===== src/rtl/hp_vpu_dispatch.sv =====
// VPU decode/dispatch: holds one queue entry, blocks RAW/WAW on a vreg busy scoreboard, issues over valid/ready.
// Optional macro HP_VPU_DISPATCH_WB_BYPASS_EN lets a same-cycle writeback release clear the hazard.
module hp_vpu_dispatch #(
    parameter int unsigned ID_W = 4,
    parameter int unsigned NREG = 32
) (
    input  logic            clk,
    input  logic            rst_n,
    input  logic            flush_i,
    input  logic            iq_empty_i,
    input  logic [31:0]     iq_instr_i,
    input  logic [ID_W-1:0] iq_id_i,
    input  logic [31:0]     iq_rs1_i,
    input  logic [31:0]     iq_rs2_i,
    output logic            iq_pop_o,
    output logic            issue_valid_o,
    input  logic            issue_ready_i,
    output logic [31:0]     issue_instr_o,
    output logic [ID_W-1:0] issue_id_o,
    output logic [31:0]     issue_rs1_o,
    output logic [31:0]     issue_rs2_o,
    output logic [4:0]      issue_vd_o,
    output logic [4:0]      issue_vs1_o,
    output logic [4:0]      issue_vs2_o,
    output logic [2:0]      issue_funct3_o,
    input  logic            wb_valid_i,
    input  logic [4:0]      wb_vd_i,
    output logic            err_valid_o,
    output logic [ID_W-1:0] err_id_o,
    output logic            busy_o
);

    localparam int unsigned REG_W   = 5;
    localparam logic [6:0]  OPC_OPV = 7'h57;
    localparam logic [2:0]  F3_CFG  = 3'b111;

    typedef enum logic [1:0] {
        ST_EMPTY = 2'd0,
        ST_HELD  = 2'd1,
        ST_ERR   = 2'd2
    } state_t;

    state_t            state_q;
    logic [31:0]       instr_q;
    logic [31:0]       rs1_q;
    logic [31:0]       rs2_q;
    logic [ID_W-1:0]   id_q;
    logic [NREG-1:0]   sb_q;

    logic [REG_W-1:0]  vd;
    logic [REG_W-1:0]  vs1;
    logic [REG_W-1:0]  vs2;
    logic [2:0]        funct3;
    logic              is_cfg;
    logic              use_vs1;
    logic              hazard;
    logic              issue_fire;
    logic [NREG-1:0]   clr_mask;
    logic [NREG-1:0]   set_mask;
    logic [NREG-1:0]   rd_mask;
    logic [NREG-1:0]   sb_chk;

    assign vd      = instr_q[11:7];
    assign vs1     = instr_q[19:15];
    assign vs2     = instr_q[24:20];
    assign funct3  = instr_q[14:12];
    assign is_cfg  = (funct3 == F3_CFG);
    assign use_vs1 = (funct3 <= 3'b010);

    // Writeback release mask and the set of registers the held instruction touches
    always_comb begin
        clr_mask = '0;
        rd_mask  = '0;
        for (int unsigned i = 0; i < NREG; i++) begin
            clr_mask[i] = wb_valid_i && (wb_vd_i == REG_W'(i));
            rd_mask[i]  = (!is_cfg && ((vs2 == REG_W'(i)) || (vd == REG_W'(i))))
                        || (use_vs1 && (vs1 == REG_W'(i)));
        end
    end

`ifdef HP_VPU_DISPATCH_WB_BYPASS_EN
    assign sb_chk = sb_q & ~clr_mask;
`else
    assign sb_chk = sb_q;
`endif

    assign hazard        = |(sb_chk & rd_mask);
    assign issue_valid_o = (state_q == ST_HELD) && !hazard;
    assign issue_fire    = issue_valid_o && issue_ready_i;
    assign iq_pop_o      = !iq_empty_i && !flush_i
                         && ((state_q == ST_EMPTY) || (state_q == ST_ERR) || issue_fire);

    // Destination marked busy when a vreg-writing instruction leaves
    always_comb begin
        set_mask = '0;
        for (int unsigned i = 0; i < NREG; i++) begin
            set_mask[i] = issue_fire && !is_cfg && (vd == REG_W'(i));
        end
    end

    always_ff @(posedge clk or negedge rst_n) begin
        if (!rst_n) begin
            state_q <= ST_EMPTY;
            instr_q <= '0;
            rs1_q   <= '0;
            rs2_q   <= '0;
            id_q    <= '0;
            sb_q    <= '0;
        end else if (flush_i) begin
            state_q <= ST_EMPTY;
            sb_q    <= '0;
        end else begin
            sb_q <= (sb_q & ~clr_mask) | set_mask;
            if (iq_pop_o) begin
                instr_q <= iq_instr_i;
                rs1_q   <= iq_rs1_i;
                rs2_q   <= iq_rs2_i;
                id_q    <= iq_id_i;
                state_q <= (iq_instr_i[6:0] == OPC_OPV) ? ST_HELD : ST_ERR;
            end else if (issue_fire || (state_q == ST_ERR)) begin
                state_q <= ST_EMPTY;
            end
        end
    end

    assign issue_instr_o  = instr_q;
    assign issue_id_o     = id_q;
    assign issue_rs1_o    = rs1_q;
    assign issue_rs2_o    = rs2_q;
    assign issue_vd_o     = vd;
    assign issue_vs1_o    = vs1;
    assign issue_vs2_o    = vs2;
    assign issue_funct3_o = funct3;
    assign err_valid_o    = (state_q == ST_ERR);
    assign err_id_o       = id_q;
    assign busy_o         = (state_q != ST_EMPTY) || (|sb_q);

endmodule


===== config.mk =====
export PLATFORM = ihp-sg13g2
export DESIGN_NAME = hp_vpu_dispatch
export DESIGN_NICKNAME = d
export VERILOG_FILES = /design/src/rtl/hp_vpu_dispatch.sv
export SDC_FILE = /design/constraint.sdc
export NUM_CORES = 1
export LEC_CHECK = 0
export ABC_AREA = 1
export BUFFER_PORTS_ARGS = -buffer_cell sg13g2_buf_2
export CAP_MARGIN = 20
export CORE_UTILIZATION = 59
export DETAILED_ROUTE_END_ITERATION = 6
export PLACE_DENSITY = 0.88
export SYNTH_ARGS = -nofsm -noshare
export SYNTH_HDL_FRONTEND = slang
export SYNTH_SLANG_ARGS = --single-unit

===== constraint.sdc =====
create_clock -name clk -period 5.15 [get_ports clk]
set_clock_uncertainty 0.15 [all_clocks]
set_input_delay 0.2575 -clock clk [delete_from_list [all_inputs] [get_ports clk]]
set_output_delay 0.2575 -clock clk [all_outputs]
set_load 0.03 [all_outputs]

==> flow_summary.json, run 1 <==
{
  "critical_path.slowest_cell": "dfrbpq_1",
  "grt_overflow": 0,
  "avgRoutedWirePerCell_um": 35.53,
  "vias": 9429,
  "r2r_setup_slack_ns": 1.96,
  "reg2reg_depth": 21,
  "p_seq_share_pct": 45.5,
  "critPathLaunchType": "flop",
  "hpwl_mm": 28.69,
  "hold_start": "iq_empty_i",
  "nWellTaps": 0,
  "crit_arrival_ns": 3.29,
  "dr.pass1.iters": 5,
  "yosysTopAreaCellShare_pct": 44.30,
  "slew_headroom_pct": 87.68,
  "violations": "fanout limit",
  "synth_nets": 1104,
  "vdd_drop_max_uv": 8874,
  "die_w_um": 193.5,
  "synth_area_per_cell_um2": 14.92,
  "p_switching_uw": 868.4,
  "cp_max_fo": 8,
  "antenna_cells": 0,
  "crit_path_end_kind": "flop",
  "slowest_delay_ns": 0.28,
  "grt_pass1_vias": 8874,
  "fanout_violations": 1,
  "synth_area_mm2": 0.01482,
  "critical_path_required_ns": 5.25,
  "r2r_start": "issue_instr_o[11]",
  "hold_slack_ns": 0.03040,
  "finalMaxSlewViolations": 0,
  "multi_input_area_mm2": 0.006764,
  "cp-startpoint": "issue_instr_o[11]",
  "cts_buffer_depth": 3,
  "syn_to_final_growth_pct": 31.93,
  "nNetsFinal": 1506,
  "grt_max_degree": 17,
  "fill_cells": 885,
  "clkSinkCount": 134,
  "p_clk_share_pct": 39.2,
  "drive_gt1_share_pct": 36.60,
  "dp_slack_ns": 2.307,
  "htree_levels": 5,
  "power.density_mw_per_mm2": 179.4,
  "drcViolationCount": 0,
  "status": "complete, but fails checks",
  "final_min_period_over_clock_period_pct": 61.93,
  "rsz0062_at_grt": "no",
  "netSwitchingFraction_pct": 24.75,
  "cts.reportedPaths.clkPinSlew_ns": 0.03,
  "grt_antenna_before_repair": 0,
  "core_area_mm2": 0.02447,
  "vias_per_cell": 6.740,
  "final-seq-area_mm2": 0.006565,
  "crit_top_cell": "buf_1",
  "fin_util_pct": 79.89,
  "cts_tree": "built",
  "synth_seq_cells": 134,
  "routed_wl_mm": 49.71,
  "critPathKind": "flop to flop",
  "portBuffers": 236,
  "post_cts.repair.setup_buffers": 0,
  "p_leak_nw": 507.5,
  "worstMarginPinSlew_ns": 0.3089,
  "yosysSeqAreaShare_pct": 44.30,
  "setup_ws_ns": 1.961,
  "ys.flop_type": "dfrbpq_1",
  "synth_common_cells": "193 x nand2_2, 188 x nand3_1, 154 x nand2_1",
  "synth_most_common_cell": "nand2_2",
  "combPwrFrac_pct": 15.3,
  "finalHoldViolCount": 0,
  "maxCapViolCount": 0,
  "die-area_mm2": 0.03744,
  "final-setup-viol-count": 0,
  "tns_ns": 0,
  "num_rows": 41,
  "place.gp.congestion": 0.6288,
  "drt_iter0_markers": 1241,
  "post-synth-top-area-cell": "dfrbpq_1",
  "hold_depth": 4,
  "ys_types": 26,
  "start_util_pct": 60.55,
  "clk-insertion-delay-late_ns": 0.38,
  "pin_count": 237,
  "numCtsBuffers": 49,
  "synth.area.top_cells": "dfrbpq_1 44%, nand2_2 14%, nand3_1 12%, nand2_1 7.5%, nor2_1 4.2%",
  "root_buffer": "buf_8",
  "ys.warnings.count": 1,
  "syn_inst": 993,
  "grt_pass1_wl_mm": 71.95,
  "die_y_um": 193.5,
  "power_mw": 3.508,
  "crit_path_cell_trace": "buf_1 -> buf_1 -> nand3_1 -> nand2_1 -> nand2_1 -> nand2_1 -> nand2_1 -> nand2_1 -> nor2_1 -> nand2_1 -> nor2_2 -> nand3_1 -> nand2_2 -> buf_1 -> buf_1 -> buf_1 -> buf_1 -> buf_1 -> buf_1 -> nand3_1 -> nand2_2",
  "detail-route-antenna-nets": 0,
  "p_int_mw": 2.639,
  "min_path_type": "input pin to flop",
  "cts.repair.resized": 0,
  "clock.fmax_ghz": 0.3135,
  "period_needed_ns": 3.189,
  "track_usage_pct": 17.63
}
## through the flow
| step | area, um^2 | instances |
|---|---|---|
| after floorplan | 14820 | 993 |
| after global placement | 16370 | 1243 |
| after detailed placement | 16370 | 1243 |
| after CTS | 19550 | 1399 |
| after global routing | 19550 | 1399 |
| final | 19550 | 1399 |
## critical path: cells and delay by family (launching register included)
| family | cells | cell delay, ns |
|---|---|---|
| DFF | 1 | 0.28 |
| buffers and inverters | 8 | 1.53 |
| and+or+nand+nor | 13 | 1.12 |
## metal layers
layer / vias up / share of wire, % / routed length [um] / track usage (%)
Metal5: - / 0.78 / 388 / 0.05699
Metal2: 4439 / 47 / 23130 / 45.19
Metal3: 837 / 37 / 18530 / 22.80
Metal4: 49 / 15 / 7667 / 5.470
Metal1: 4104 / - / - / -
## final timing paths
kind / end
min reg2reg: issue_rs1_o[16]
min: issue_instr_o[16]
max: issue_rs2_o[27]
max in group asynchronous: issue_rs1_o[23]
min in group asynchronous: sb_chk[30]
max reg2reg: issue_rs2_o[27]
## flip-flops by register name (all words and copies together) (netlist names)
register,count
issue_rs2_o,32
state_q,2
sb_chk,32
err_id_o,4
issue_rs1_o,32
issue_instr_o,32
## what timing repair did
action                                  4_1_cts  5_1_grt
endpoints found under the hold margin       105        0
hold buffers                                101        0
endpoints found under the setup margin        0        0
## kinds of logic after synthesis
family,synth area share (%)
AND/OR/NAND/NOR,43.22
flip-flops,44.30
AO/OA/AOI/OAI,2.423
buffers and inverters,10.06
## placed cells by master (no fill, tap or decap), drive strengths merged
| cell type | instances |
|---|---|
| a22oi | 3 |
| or4 | 1 |
| nand4 | 5 |
| a21oi | 4 |
| nand3 | 188 |
| and2 | 1 |
| nor2b | 41 |
| buf | 375 |
| nor3 | 4 |
| dfrbpq | 134 |
| nand2 | 347 |
| inv | 43 |
| o21ai | 32 |
| nor4 | 10 |
| dlygate4sd3 | 101 |
| nand2b | 2 |
| nor2 | 108 |
## power groups by stage
| stage | Sequential, mW | Clock (mW) | Combinational, mW |
|---|---|---|---|
| CTS | 1.59 | 1.32 | 0.508 |
| detailed placement | 1.59 | 0 | 0.454 |
| global route | 1.60 | 1.43 | 0.563 |
| global placement | 1.59 | 0 | 0.444 |
| floorplan | 1.66 | 0 | 0.220 |
| finish | 1.60 | 1.37 | 0.537 |
## final cells by class
class                      count  area share (%)
timing repair buffer         427           22.73
sequential                   134           33.57
clock buffer                  49           7.693
clock inverter                 6          0.1670
multi-input combinational    746           34.60
inverter                      37           1.244
(Power assumes the default switching activity.)
==> run 2, diff against run 1 <==
--- a/config.mk
+++ b/config.mk
@@ -8,9 +8,9 @@
 export ABC_AREA = 1
 export BUFFER_PORTS_ARGS = -buffer_cell sg13g2_buf_2
 export CAP_MARGIN = 20
-export CORE_UTILIZATION = 59
+export CORE_UTILIZATION = 55
 export DETAILED_ROUTE_END_ITERATION = 6
-export PLACE_DENSITY = 0.88
+export PLACE_DENSITY = 0.83
 export SYNTH_ARGS = -nofsm -noshare
 export SYNTH_HDL_FRONTEND = slang
 export SYNTH_SLANG_ARGS = --single-unit
==> constraint.sdc (replaced) <==
create_clock -name clk -period 3.3 [get_ports clk]
set_clock_uncertainty 0.15 [all_clocks]
set_input_delay 0.165 -clock clk [delete_from_list [all_inputs] [get_ports clk]]
set_output_delay 0.165 -clock clk [all_outputs]
set_load 0.03 [all_outputs]
==> flow_summary.json, run 2 (synthesized netlist as in run 1, its figures left out) <==
{
  "status": "complete, but fails checks",
  "violations": "fanout limit",
  "critPathKind": "flop to flop",
  "final_common_cell": "buf_2",
  "root_buffer": "buf_8",
  "power.density_mw_per_mm2": 273.8,
  "grt_max_degree": 17,
  "p_switching_mw": 1.250,
  "p_clk_share_pct": 38.6,
  "final-seq-area_mm2": 0.006565,
  "final_min_period_over_clock_period_pct": 88.50,
  "cp.depth": 19,
  "drive_gt1_share_pct": 36.58,
  "htree_levels": 5,
  "post_cts.repair.setup_buffers": 0,
  "avgRoutedWirePerCell_um": 31.39,
  "critPathLaunchType": "flop",
  "cts_tree": "built",
  "dp_slack_ns": 0.7400,
  "clock.fmax_ghz": 0.3424,
  "rsz0062_at_grt": "no",
  "nWellTaps": 0,
  "grt_pass1_wl_mm": 65.08,
  "nNetsFinal": 1512,
  "start_util_pct": 55.70,
  "crit_path_end_kind": "flop",
  "die_y_um": 199.2,
  "fanout_violations": 1,
  "final-setup-viol-count": 0,
  "pin_count": 237,
  "final_cell_mix": "238 x buf_2, 193 x nand2_2, 188 x nand3_1, 154 x nand2_1, 134 x dfrbpq_1",
  "tns_ns": 0,
  "grt_pass1_vias": 8581,
  "num_rows": 43,
  "vdd_drop_max_uv": 9004,
  "fill_cells": 1096,
  "place.gp.congestion": 0.6213,
  "cts.repair.resized": 0,
  "grt_antenna_before_repair": 0,
  "slowest_delay_ns": 0.36,
  "die-area_mm2": 0.03966,
  "cts_buffer_depth": 3,
  "track_usage_pct": 14.72,
  "clk-insertion-delay-late_ns": 0.37,
  "portBuffers": 236,
  "finalMaxSlewViolations": 0,
  "r2r_setup_slack_ns": 0.38,
  "clkSinkCount": 134,
  "hpwl_mm": 28.58,
  "crit_arrival_ns": 3.02,
  "worst-path-buf-inv": 6,
  "drcViolationCount": 0,
  "numCtsBuffers": 49,
  "maxCapViolCount": 0,
  "multi_input_area_mm2": 0.006764,
  "dr.pass1.iters": 5,
  "worstMarginPinSlew_ns": 0.3740,
  "antenna_cells": 0,
  "slew_headroom_pct": 85.09,
  "cts.reportedPaths.clkPinSlew_ns": 0.03,
  "min_path_type": "input pin to flop",
  "p_int_mw": 4.121,
  "reg2reg_depth": 19,
  "critical_path.slowest_cell": "dlygate4sd3_1",
  "cp_max_fo": 8,
  "drt_iter0_markers": 691,
  "finalHoldViolCount": 0,
  "vias_per_cell": 6.275,
  "netSwitchingFraction_pct": 23.28,
  "vias": 8816,
  "routed_wl_mm": 44.10,
  "crit_path_cell_trace": "buf_1 -> buf_1 -> nand3_1 -> nand2_1 -> nand2_1 -> nand2_1 -> nor2_1 -> nand2_1 -> nor2b_2 -> nand2_2 -> nand2_1 -> nand3_1 -> nand2_2 -> buf_1 -> buf_1 -> buf_1 -> nand3_1 -> nand2_2 -> dlygate4sd3_1",
  "p_seq_share_pct": 46.2,
  "hold_depth": 4,
  "setup_ws_ns": 0.3795,
  "critical_path_required_ns": 3.40,
  "die_w_um": 199.2,
  "syn_to_final_growth_pct": 32.37,
  "period_needed_ns": 2.920,
  "core_area_mm2": 0.02660,
  "crit_family": "buffers and inverters",
  "p_leak_nw": 634.3,
  "detail-route-antenna-nets": 0,
  "combPwrFrac_pct": 15.2,
  "grt_overflow": 0
}
-- run 2: what timing repair did --
| item | CTS | global route |
|---|---|---|
| endpoints found under the setup margin | 0 | 0 |
| hold buffers | 103 | 0 |
| hold endpoints to repair | 112 | 0 |
-- run 2: routing by layer --
| layer | part of all wire [%] | track usage [%] | wire, um |
|---|---|---|---|
| Metal5 | 0.14 | 0 | 61 |
| Metal4 | 11 | 2.440 | 4954 |
| Metal3 | 40 | 20.81 | 17730 |
| Metal2 | 48 | 37.69 | 21350 |
-- run 2: path summary, 6_finish.rpt --
path                                    to              start
min reg2reg                issue_rs2_o[21]    issue_rs2_o[21]
max in group asynchronous  issue_rs1_o[10]              rst_n
min in group asynchronous   issue_rs2_o[9]              rst_n
max reg2reg                 issue_rs1_o[6]  issue_instr_o[11]
min                             state_q[1]      issue_ready_i
max                         issue_rs1_o[6]  issue_instr_o[11]
-- run 2: stage by stage --
step           cell area [um^2]  std cells  utilization, %  power [mW]  hold WS (ns)
2_1_floorplan             14820        993               -       2.939        0.1120
3_3_place_gp              16400       1247           61.64       3.177        0.1263
3_5_place_dp              16400       1247           61.64       3.190        0.1291
4_1_cts                   19620       1405           73.74       5.298       0.02038
5_1_grt                   19620       1405           73.74       5.513       0.02474
6_report                  19620       1405           73.74       5.372       0.03374
-- run 2: cell type report --
class                           count  share of cell area [%]
Clock buffer                       49                   7.667
Multi-Input combinational cell    746                   34.48
Clock inverter                      6                  0.1665
Inverter                           37                   1.239
Timing Repair Buffer              433                   22.98
Sequential cell                   134                   33.46
-- run 2: power groups by stage --
stage | combinational (mW) | clock [mW] | sequential (mW)
finish | 0.818 | 2.07 | 2.48
global route | 0.866 | 2.16 | 2.49
CTS | 0.785 | 2.04 | 2.47
detailed placement | 0.707 | 0 | 2.48
global placement | 0.696 | 0 | 2.48
floorplan | 0.343 | 0 | 2.60
-- run 2: worst reg2reg max path, delay by kind of cell, from the launching register on --
family | cells | stage delay, ns
DFF | 1 | 0.29
buffers and inverters | 6 | 1.30
and+or+nand+nor | 13 | 1.07
